===== src/rtl/alu_sequencer.sv =====
// Instruction sequencer for the 8-bit ALU.
// Fetches a word from a synchronous program ROM and decodes it on the following cycle. It
// executes IMM/CALC/COPY/COND instructions on a six-entry register file and moves bytes over
// ready/valid I/O ports.
module alu_sequencer #(
  parameter int unsigned UUID     = 0,
  parameter string       NAME     = "",
  parameter logic [7:0]  RESET_PC = 8'h00
) (
  input  logic       clk,
  input  logic       rst,
  output logic [7:0] prog_addr,
  input  logic [7:0] prog_data,
  output logic [7:0] alu_instruction,
  output logic [7:0] alu_input_1,
  output logic [7:0] alu_input_2,
  input  logic [7:0] alu_output,
  input  logic [7:0] in_data,
  input  logic       in_valid,
  output logic       in_ready,
  output logic [7:0] out_data,
  output logic       out_valid,
  input  logic       out_ready
);

  typedef enum logic [1:0] {
    StFetch,
    StExec,
    StWaitIn,
    StWaitOut
  } state_e;

  // Instruction classes in prog_data[7:6]
  localparam logic [1:0] ClsImm  = 2'b00;
  localparam logic [1:0] ClsCalc = 2'b01;
  localparam logic [1:0] ClsCopy = 2'b10;

  // COPY selector values with special meaning
  localparam logic [2:0] SelPort = 3'd6;

  state_e     state_q, state_d;
  logic [7:0] pc_q, pc_d;
  logic [7:0] regs_q [6];
  logic [7:0] regs_d [6];
  logic [7:0] out_data_q, out_data_d;
  logic       out_valid_q, out_valid_d;
  logic [2:0] dst_q, dst_d;

  logic [1:0] op_cls;
  logic [5:0] imm;
  logic [2:0] fld_hi;
  logic [2:0] fld_lo;
  logic [7:0] pc_inc;
  logic [7:0] src_val;
  logic       cond_true;

  // Field extraction; prog_data is only meaningful while in StExec
  always_comb begin
    op_cls = prog_data[7:6];
    imm    = prog_data[5:0];
    fld_hi = prog_data[5:3];
    fld_lo = prog_data[2:0];
    pc_inc = pc_q + 8'd1;
  end

  // COPY source read: reg0..reg5, selector 7 reads zero (6 is handled via StWaitIn)
  always_comb begin
    src_val = '0;
    for (int i = 0; i < 6; i++) begin
      if (fld_hi == 3'(i)) begin
        src_val = regs_q[i];
      end
    end
  end

  // Branch condition on reg3 interpreted as a signed byte
  always_comb begin
    logic zero;
    logic neg;
    zero = (regs_q[3] == 8'h00);
    neg  = regs_q[3][7];
    cond_true = 1'b0;
    case (fld_lo)
      3'd0: cond_true = 1'b0;
      3'd1: cond_true = zero;
      3'd2: cond_true = neg;
      3'd3: cond_true = neg | zero;
      3'd4: cond_true = 1'b1;
      3'd5: cond_true = ~zero;
      3'd6: cond_true = ~neg;
      default: cond_true = ~neg & ~zero;
    endcase
  end

  // Next-state, register-file updates and ALU opcode drive
  always_comb begin
    state_d         = state_q;
    pc_d            = pc_q;
    regs_d          = regs_q;
    out_data_d      = out_data_q;
    out_valid_d     = out_valid_q;
    dst_d           = dst_q;
    alu_instruction = '0;

    unique case (state_q)
      StFetch: begin
        state_d = StExec;
      end

      StExec: begin
        case (op_cls)
          ClsImm: begin
            regs_d[0] = {2'b00, imm};
            pc_d      = pc_inc;
            state_d   = StFetch;
          end
          ClsCalc: begin
            // ALU is combinational: result is captured in this same cycle
            alu_instruction = {5'b00000, fld_lo};
            regs_d[3]       = alu_output;
            pc_d            = pc_inc;
            state_d         = StFetch;
          end
          ClsCopy: begin
            dst_d = fld_lo;
            if (fld_hi == SelPort) begin
              state_d = StWaitIn;
            end else if (fld_lo == SelPort) begin
              out_data_d  = src_val;
              out_valid_d = 1'b1;
              state_d     = StWaitOut;
            end else begin
              // Destination 7 matches no register and is discarded
              for (int i = 0; i < 6; i++) begin
                if (fld_lo == 3'(i)) begin
                  regs_d[i] = src_val;
                end
              end
              pc_d    = pc_inc;
              state_d = StFetch;
            end
          end
          default: begin
            pc_d    = cond_true ? regs_q[0] : pc_inc;
            state_d = StFetch;
          end
        endcase
      end

      StWaitIn: begin
        if (in_valid) begin
          if (dst_q == SelPort) begin
            out_data_d  = in_data;
            out_valid_d = 1'b1;
            state_d     = StWaitOut;
          end else begin
            for (int i = 0; i < 6; i++) begin
              if (dst_q == 3'(i)) begin
                regs_d[i] = in_data;
              end
            end
            pc_d    = pc_inc;
            state_d = StFetch;
          end
        end
      end

      StWaitOut: begin
        // out_data_q and out_valid_q are held until the sink accepts
        if (out_ready) begin
          out_valid_d = 1'b0;
          pc_d        = pc_inc;
          state_d     = StFetch;
        end
      end

      default: begin
        state_d = StFetch;
      end
    endcase
  end

  // State registers; reset abandons any in-flight transfer
  always_ff @(posedge clk or negedge rst) begin
    if (!rst) begin
      state_q     <= StFetch;
      pc_q        <= RESET_PC;
      out_data_q  <= '0;
      out_valid_q <= 1'b0;
      dst_q       <= '0;
      for (int i = 0; i < 6; i++) begin
        regs_q[i] <= '0;
      end
    end else begin
      state_q     <= state_d;
      pc_q        <= pc_d;
      out_data_q  <= out_data_d;
      out_valid_q <= out_valid_d;
      dst_q       <= dst_d;
      for (int i = 0; i < 6; i++) begin
        regs_q[i] <= regs_d[i];
      end
    end
  end

  // Output drive
  always_comb begin
    prog_addr   = pc_q;
    alu_input_1 = regs_q[1];
    alu_input_2 = regs_q[2];
    in_ready    = (state_q == StWaitIn);
    out_data    = out_data_q;
    out_valid   = out_valid_q;
  end

endmodule


===== config.mk =====
export PLATFORM = ihp-sg13g2
export DESIGN_NAME = alu_sequencer
export DESIGN_NICKNAME = d
export VERILOG_FILES = /design/src/rtl/alu_sequencer.sv
export SDC_FILE = /design/constraint.sdc
export NUM_CORES = 1
export LEC_CHECK = 0
export BUFFER_PORTS_ARGS = -buffer_cell sg13g2_buf_2
export CAP_MARGIN = 20
export CORE_UTILIZATION = 30
export DETAILED_ROUTE_END_ITERATION = 16
export SYNTH_ARGS = -nofsm -noshare
export SYNTH_HDL_FRONTEND = slang
export SYNTH_SLANG_ARGS = --single-unit

===== constraint.sdc =====
create_clock -name clk -period 1.25 [get_ports clk]
set_input_delay 0 -clock clk [delete_from_list [all_inputs] [get_ports clk]]
set_output_delay 0 -clock clk [all_outputs]
set_load 0.005 [all_outputs]

==> flow_summary.json, run 1 <==
{
  "synthXorXnorAreaFrac": 0,
  "cp_max_fo": 8,
  "reg2reg_depth": 6,
  "peakVddDrop_uv": 14200,
  "synth-seq-cells": 70,
  "via_per_inst": 6.51,
  "numCtsBuffers": 17,
  "power.density_nw_per_um2": 1120,
  "place_inst": 496,
  "drv_fanout": 1,
  "synth_area_leaders": "dfrbpq_1, mux2_1, nand2_1",
  "hold_viol": 0,
  "die_area_um2": 37300,
  "grt_start_max_net_pins": 17,
  "fmax_mhz": 804,
  "drt_wl_total_mm": 16.8,
  "hold_depth": 4,
  "syn_area_um2": 7490,
  "clockBufferDepth": 2,
  "yosysUniqueCellTypes": 36,
  "initial_core_util": 0.307,
  "end_kind": "register",
  "tritoncts": "built",
  "cts.sinks": 70,
  "layout.nets": 565,
  "drcViolationCount": 0,
  "yosys.area_share.simple": 0.146,
  "insertedDiodeCount": 0,
  "synthMuxAreaShare": 0.192,
  "yosysWarnings": 1,
  "cts_max_level": 4,
  "synthFlopType": "dfrbpq_1",
  "postSynthAreaPerCell_um2": 18.0,
  "reg2reg_slack_ns": 0.006,
  "yosysSeqAreaShare": 0.458,
  "place_hpwl_mm": 13.2,
  "grt_pass1_vias": 3667,
  "grt_pass1_wl_mm": 25.5,
  "nFillCells": 1511,
  "drv_slew": 0,
  "fin_skew_ns": 0.00315,
  "reg2reg_from": "state_q[0]$_DFFE_PN0P_",
  "core_um2": 24400,
  "worst_pin_slew_ns": 0.272,
  "critical_path_class": "register to register",
  "port_buffers": 64,
  "synthCells": 417,
  "hold_path.class": "input port to register",
  "layout-drive-gt1-share": 0.229,
  "synth_compound_area_frac": 0.109,
  "rsz0062_at_grt": "yes",
  "violations": "fanout limit",
  "drtIter0Drc": 207,
  "gp_congestion": 0.493,
  "layout-area-overhead-vs-synth_pct": 24.5,
  "cts.clk_slew.worst_paths_ns": 0.03,
  "r2r_end": "alu_input_1[1]$_DFFE_PN0P_",
  "crit_path_end": "alu_input_1[1]$_DFFE_PN0P_",
  "finalCriticalPeriod_ns": 1.24,
  "critPathLaunchType": "register",
  "rows": 41,
  "crit_required_ns": 1.43,
  "design.portCount": 70,
  "drv_cap": 0,
  "fin_setup_tns_ns": 0,
  "ant_nets": 0,
  "arrival_ns": 1.42,
  "slew_headroom": 0.891,
  "stdcell_count": 545,
  "die_w_um": 193,
  "synth_comb_area_leader": "multiplexers",
  "die_h_um": 193,
  "grtUsageTotal": 0.0616,
  "wire_per_inst_um": 30.9,
  "setup_violations": 0,
  "outcome": "complete, but fails checks",
  "tap_cells": 0,
  "vias": 3546,
  "antenna_found_initial": 0,
  "synth.most_common_cell": "mux2_1",
  "cp-startpoint": "state_q[0]$_DFFE_PN0P_",
  "dr.pass1.iters": 4,
  "yosysTopAreaCellShare": 0.458,
  "synth_common_cells": "mux2_1, dfrbpq_1, nand2_1",
  "finalCritPeriodShare": 0.995,
  "clk_latency_ns": 0.29,
  "root_buffer": "buf_8",
  "power.total_mw": 10.4,
  "grt-ovfl-total": 0,
  "leakage_nw": 1010,
  "synth_largest_area_cell": "dfrbpq_1"
}
state kept, by name (all words and copies together) (netlist names):
signal / flops
prog_addr: 8
regs_q: 32
out_data: 8
out_valid: 1
alu_input_1: 8
dst_q: 3
state_q: 2
alu_input_2: 8
logic make-up after synthesis:
family                 after synthesis
AND/OR/NAND/NOR                    119
AO/OA/AOI/OAI                       77
multiplexers                        76
buffers and inverters               74
flip-flops                          70
other                                1
worst min path at each step:
stage,end,startpoint,slack [ns]
global route,regs_q[16]$_DFFE_PN0P_,in_data[0],0.03
CTS,regs_q[23]$_DFFE_PN0P_,in_data[7],0.006
floorplan,alu_input_1[0]$_DFFE_PN0P_,rst,0.1
global placement,regs_q[4]$_DFFE_PN0P_,rst,0.23
finish,regs_q[16]$_DFFE_PN0P_,in_data[0],0.02
detailed placement,regs_q[4]$_DFFE_PN0P_,rst,0.23
through the flow:
| step | setup WS [ns] | area (um2) | utilization | hold WS (ns) |
|---|---|---|---|---|
| detailed placement | -0.0300 | 8140 | 0.334 | 0.235 |
| global route | -0.0639 | 9330 | 0.382 | 0.0262 |
| CTS | 0.000964 | 9150 | 0.375 | 0.00646 |
| floorplan | 0.00597 | 7520 | - | 0.0970 |
| global placement | 0.0185 | 8140 | 0.334 | 0.230 |
| finish | 0.00631 | 9330 | 0.382 | 0.0209 |
layout by cell type, fill, tap and decap left out, types with 16 or more instances in the layout:
| master | n |
|---|---|
| buf_16 | 16 |
| a22oi_1 | 17 |
| inv_1 | 30 |
| dfrbpq_1 | 67 |
| nor2_1 | 20 |
| buf_1 | 50 |
| buf_2 | 74 |
| a21oi_1 | 18 |
| mux2_1 | 72 |
| o21ai_1 | 22 |
| nand2_1 | 29 |
timing repair:
action                                 4_1_cts  5_1_grt
resized for setup                            5       13
hold buffers                                11        1
setup buffers                                1        9
setup endpoints to repair                   45       37
endpoints found under the hold margin       13        1
pin swaps                                    5       11
worst max-delay path: stages, from the launching register on:
cell,delay (ns)
dfrbpq_2,0.19
nand2b_2,0.17
nor2_2,0.09
nand3b_1,0.11
a221oi_1,0.24
buf_8,0.16
mux2_1,0.16
cell type report:
cell class	count	area (um2)	area share
clock buffers	17	749	0.0804
tie cells	5	36.3	0.00389
clock inverters	10	54.4	0.00584
flip-flops and latches	70	3430	0.368
repair buffers	150	1540	0.165
inverters	21	116	0.0125
multi-input cells	272	3390	0.364
per-layer routing:
metal | wire length (um) | global-route usage
Metal2 | 8230 | 0.142
Metal3 | 7900 | 0.105
Metal4 | 699 | 0.00384
Metal5 | 0 | 0
power breakdown:
part	switching, mW	internal [mW]
combinational	1.22	1.62
clock	0.799	1.94
sequential	0.463	4.37
(Power assumes the default switching activity.)
==> inputs of run 2 (changes only) <==
--- a/config.mk
+++ b/config.mk
@@ -7,7 +7,7 @@
 export LEC_CHECK = 0
 export BUFFER_PORTS_ARGS = -buffer_cell sg13g2_buf_2
 export CAP_MARGIN = 20
-export CORE_UTILIZATION = 30
+export CORE_UTILIZATION = 40
 export DETAILED_ROUTE_END_ITERATION = 16
 export SYNTH_ARGS = -nofsm -noshare
 export SYNTH_HDL_FRONTEND = slang
==> flow_summary.json, run 2 (synthesized netlist as in run 1, its figures left out) <==
{
  "wire_per_inst_um": 28.9,
  "finalCriticalPeriod_ns": 1.24,
  "cp-startpoint": "state_q[0]$_DFFE_PN0P_",
  "grt-ovfl-total": 0,
  "fmax_mhz": 804,
  "grt_pass1_wl_mm": 24.9,
  "tap_cells": 0,
  "power_frac_clock": 0.174,
  "drtIter0Drc": 170,
  "grt_start_max_net_pins": 17,
  "tritoncts": "built",
  "layout-area-overhead-vs-synth_pct": 21.8,
  "port_buffers": 64,
  "finalCritPeriodShare": 0.995,
  "numCtsBuffers": 17,
  "drt_wl_total_mm": 16.2,
  "vias": 3476,
  "fin_skew_ns": 0.00426,
  "grtUsageTotal": 0.0755,
  "grt_pass1_vias": 3681,
  "cts_max_level": 4,
  "cp_max_fo": 8,
  "gp_congestion": 0.514,
  "rsz0062_at_grt": "yes",
  "worst_pin_slew_ns": 0.271,
  "antenna_found_initial": 0,
  "cts.sinks": 70,
  "outcome": "complete, but fails checks",
  "drv_fanout": 1,
  "die_w_um": 172,
  "dpl-instance-area_um2": 8200,
  "die_h_um": 172,
  "via_per_inst": 6.21,
  "place_hpwl_mm": 12.6,
  "metal2Wirelength_mm": 8.00,
  "largest_reg_flops": 32,
  "r2r_end": "alu_input_1[5]$_DFFE_PN0P_",
  "reg2reg_slack_ns": 0.007,
  "die_area_um2": 29500,
  "ant_nets": 0,
  "reg2reg_from": "state_q[0]$_DFFE_PN0P_",
  "critPathLaunchType": "register",
  "peakVddDrop_uv": 6980,
  "switching_power_mw": 2.33,
  "layout.nets": 580,
  "crit_path_end": "alu_input_1[5]$_DFFE_PN0P_",
  "p_comb_frac": 0.314,
  "postLayoutCellArea_um2": 9130,
  "setup_violations": 0,
  "arrival_ns": 1.45,
  "drcViolationCount": 0,
  "p_seq_frac": 0.512,
  "root_buffer": "buf_4",
  "drv_slew": 0,
  "crit_required_ns": 1.46,
  "switching_share": 0.248,
  "top_register": "regs_q",
  "layout_setup_ws_ns": 0.00653,
  "final_common_cell": "buf_2",
  "core_um2": 18000,
  "hold_path.class": "input port to register",
  "route.metal4.wl_um": 609,
  "layout-drive-gt1-share": 0.220,
  "violations": "fanout limit",
  "nFillCells": 1065,
  "slew_headroom": 0.892,
  "reg2reg_depth": 6,
  "critical_path_class": "register to register",
  "drv_cap": 0,
  "leakage_nw": 611,
  "final_cell_mix": "buf_2, mux2_1, dfrbpq_1",
  "p_int_mw": 7.05,
  "rows": 35,
  "hold_viol": 0,
  "clockBufferDepth": 2,
  "end_kind": "register",
  "dr.pass1.iters": 4,
  "power.density_nw_per_um2": 1030,
  "dr_wl_metal3_mm": 7.57,
  "clk_latency_ns": 0.33,
  "dp_slack_ns": -0.0926,
  "initial_core_util": 0.415,
  "cts.clk_slew.worst_paths_ns": 0.03,
  "insertedDiodeCount": 0,
  "design.portCount": 70
}
## run 2: cell types whose count changed in the layout (fill, tap and decap cells not counted)
cell / before / now
a21oi_2: 3 / 1
a21oi_1: 18 / 20
buf_1: 50 / 56
dlygate4sd3_1: 12 / 20
buf_2: 74 / 76
nor3_2: 1 / 0
buf_8: 13 / 28
nor3_1: 5 / 6
buf_16: 16 / 0
## run 2: final cells by class
class	instances	area [um2]	area share
clock buffer	17	392	0.0429
tie	5	36.3	0.00398
inverter	21	116	0.0127
multi-input combinational	272	3370	0.370
clock inverter	10	54.4	0.00596
timing repair buffer	165	1720	0.188
sequential	70	3430	0.376
## run 2: what timing repair did
| item | CTS | global route |
|---|---|---|
| resized for setup | 1 | 13 |
| hold buffers | 20 | 0 |
| endpoints found under the hold margin | 20 | 0 |
| endpoints found under the setup margin | 9 | 33 |
| pin swaps | 2 | 6 |
| setup buffers | 3 | 7 |
## run 2: worst max-delay path, stage by stage (launching register included)
cell      delay, ns
dfrbpq_2       0.19
nor2b_2        0.14
nand2_2        0.06
or4_1          0.18
a221oi_1       0.22
buf_8          0.16
mux2_1         0.16
## run 2: how the worst min path moves through the flow
stage	from	endpoint	slack [ns]	cells past startpoint
finish	alu_output[0]	regs_q[16]$_DFFE_PN0P_	0.01	4
global route	alu_output[0]	regs_q[16]$_DFFE_PN0P_	0.008	4
CTS	alu_output[0]	regs_q[16]$_DFFE_PN0P_	0.006	4
detailed placement	out_data[6]$_DFFE_PN0P_	out_data[6]	0.24	1
global placement	out_data[5]$_DFFE_PN0P_	out_data[5]	0.24	1
floorplan	rst	alu_input_1[0]$_DFFE_PN0P_	0.1	0
## run 2: routing by layer
layer	share of wire	vias up	GRT usage
Metal1	-	1786	-
Metal2	0.49	1588	0.177
Metal3	0.47	100	0.129
Metal4	0.038	2	0
Metal5	0.00086	-	0
## run 2: power groups by stage
stage	Combinational [mW]	Clock [mW]	Sequential [mW]
finish	2.94	1.63	4.80
global route	3.22	1.75	4.90
CTS	2.87	1.64	4.80
detailed placement	2.78	0	4.82
global placement	2.74	0	4.79
floorplan	1.95	0	4.67
## run 2: per-stage QoR
stage          hold WS, ns   util  power [mW]  cells  setup TNS [ns]
6_report            0.0120  0.506        9.38    560               0
5_1_grt            0.00849  0.506        9.87    560          -0.593
4_1_cts            0.00585  0.499        9.31    553       -0.000214
3_5_place_dp         0.235  0.455        7.60    503          -0.609
3_3_place_gp         0.236  0.455        7.53    503          -0.461
2_1_floorplan       0.0970      -        6.62    421               0
==> inputs of run 3 (changes only) <==
--- a/config.mk
+++ b/config.mk
@@ -5,10 +5,11 @@
 export SDC_FILE = /design/constraint.sdc
 export NUM_CORES = 1
 export LEC_CHECK = 0
-export BUFFER_PORTS_ARGS = -buffer_cell sg13g2_buf_2
+export BUFFER_PORTS_ARGS = -buffer_cell sg13g2_buf_4
 export CAP_MARGIN = 20
 export CORE_UTILIZATION = 40
 export DETAILED_ROUTE_END_ITERATION = 16
+export GPL_TIMING_DRIVEN = 0
 export SYNTH_ARGS = -nofsm -noshare
 export SYNTH_HDL_FRONTEND = slang
 export SYNTH_SLANG_ARGS = --single-unit
==> constraint.sdc (replaced) <==
create_clock -name clk -period 1.12 [get_ports clk]
set_input_delay 0 -clock clk [delete_from_list [all_inputs] [get_ports clk]]
set_output_delay 0 -clock clk [all_outputs]
set_load 0.005 [all_outputs]
==> flow_summary.json, run 3 (synthesized netlist as in run 1, its figures left out) <==
{
  "gp_congestion": 0.496,
  "largest_reg_flops": 32,
  "cts.clk_slew.worst_paths_ns": 0.04,
  "p_seq_frac": 0.489,
  "root_buffer": "buf_4",
  "route.metal4.wl_um": 773,
  "hold_path.class": "input port to register",
  "antenna_found_initial": 0,
  "drtIter0Drc": 198,
  "switching_share": 0.250,
  "drcViolationCount": 0,
  "place_inst": 510,
  "grtUsageTotal": 0.0840,
  "wire_per_inst_um": 30.0,
  "cp_max_fo": 8,
  "violations": "fanout limit, setup timing",
  "tap_cells": 0,
  "metal2Wirelength_mm": 9.02,
  "outcome": "complete, but fails checks",
  "p_int_mw": 8.35,
  "drv_slew": 0,
  "layout_setup_ws_ns": -0.195,
  "stdcell_count": 593,
  "arrival_ns": 1.54,
  "critical_path_class": "register to register",
  "drv_fanout": 1,
  "layout.nets": 608,
  "ant_nets": 0,
  "dp_slack_ns": -0.554,
  "top_register": "regs_q",
  "core_um2": 18000,
  "peakVddDrop_uv": 11000,
  "grt_pass1_vias": 3849,
  "worst_pin_slew_ns": 0.259,
  "cts_max_level": 4,
  "switching_power_mw": 2.78,
  "grt-ovfl-total": 0,
  "tritoncts": "built",
  "highest_layer": "Metal4",
  "clk_latency_ns": 0.34,
  "finalCritPeriodShare": 1.17,
  "die_h_um": 172,
  "layout-area-overhead-vs-synth_pct": 35.9,
  "end_kind": "register",
  "critPathLaunchType": "register",
  "fmax_mhz": 760,
  "dr.pass1.iters": 4,
  "hold_viol": 0,
  "fin_skew_ns": 0.00373,
  "insertedDiodeCount": 0,
  "finalCriticalPeriod_ns": 1.32,
  "numCtsBuffers": 17,
  "setup_violations": 62,
  "grt_pass1_wl_mm": 27.2,
  "dr_wl_metal3_mm": 7.99,
  "power_frac_clock": 0.173,
  "design.portCount": 70,
  "die_w_um": 172,
  "rsz0062_at_grt": "yes",
  "fin_setup_tns_ns": -7.50,
  "grt_start_max_net_pins": 17,
  "port_buffers": 60,
  "crit_required_ns": 1.34,
  "final_common_cell": "buf_1",
  "leakage_nw": 586,
  "p_comb_frac": 0.338,
  "power.density_nw_per_um2": 1090,
  "drt_wl_total_mm": 17.8,
  "vias": 3681,
  "drv_cap": 0,
  "slew_headroom": 0.897,
  "place_hpwl_mm": 13.0,
  "cts.sinks": 70,
  "initial_core_util": 0.415,
  "layout-drive-gt1-share": 0.278,
  "clockBufferDepth": 2,
  "die_area_um2": 29500,
  "final_cell_mix": "buf_1, mux2_1, buf_4",
  "via_per_inst": 6.21,
  "rows": 35
}
## run 3: cell types whose count changed in the layout (fill, tap and decap cells not counted), sizes merged
cell         before  now
buf             162  196
dlygate4sd3      20   19
## run 3: cell type report
| type | count | area [um2] |
|---|---|---|
| timing repair buffer | 148 | 2060 |
| clock buffer | 22 | 428 |
| clock inverter | 10 | 54.4 |
| fill | 923 | 7860 |
| buffer | 45 | 562 |
| tie | 5 | 36.3 |
| sequential | 70 | 3440 |
| inverter | 21 | 116 |
| multi-input combinational | 272 | 3480 |
## run 3: worst max-delay path: stages (launching register included)
cell and delay [ns]:
dfrbpq_2 0.20, nand2b_2 0.17, nor2_2 0.10, nand3b_1 0.13, a221oi_1 0.19, buf_4 0.22
mux2_1 0.19
## run 3: metal layers
layer,GRT usage,up-vias
Metal1,-,1850
Metal2,0.208,1707
Metal3,0.134,124
Metal4,0.00215,0
Metal5,0,-
## run 3: power groups by stage
stage / Clock (mW) / Sequential [mW] / Combinational, mW
floorplan: 0 / 5.22 / 2.23
global placement: 0 / 5.39 / 3.26
detailed placement: 0 / 5.43 / 3.36
CTS: 1.94 / 5.41 / 3.82
global route: 2.06 / 5.55 / 4.07
finish: 1.92 / 5.45 / 3.76
## run 3: through the flow
step | hold slack (ns) | utilization | cell area (um2) | power (mW)
global placement | 0.237 | 0.469 | 8460 | 8.65
floorplan | 0.0970 | - | 7580 | 7.45
detailed placement | 0.236 | 0.480 | 8670 | 8.79
global route | 0.000619 | 0.564 | 10200 | 11.7
finish | 0.0109 | 0.564 | 10200 | 11.1
CTS | 0.00125 | 0.563 | 10100 | 11.2
## run 3: path summary, 6_finish.rpt
kind | start | endpoint | slack, ns | depth (start not counted)
min in group asynchronous | rst | regs_q[19]$_DFFE_PN0P_ | 0.38 | 3
worst min register to register | out_valid$_DFFE_PN0P_ | out_valid$_DFFE_PN0P_ | 0.31 | 2
max in group asynchronous | rst | out_data[6]$_DFFE_PN0P_ | 0.29 | 5
worst max register to register | state_q[0]$_DFFE_PN0P_ | alu_input_1[3]$_DFFE_PN0P_ | -0.20 | 6
worst min-delay path | alu_output[6] | regs_q[22]$_DFFE_PN0P_ | 0.01 | 4
worst max-delay path | state_q[0]$_DFFE_PN0P_ | alu_input_1[3]$_DFFE_PN0P_ | -0.20 | 6
## run 3: repair_timing
item / CTS / global route
hold endpoints to repair: 27 / 2
setup buffers: 34 / 7
gates resized for setup: 73 / 14
endpoints found under the setup margin: 67 / 69
hold buffers: 18 / 1
pin swaps: 16 / 13
cloned: 0 / 0
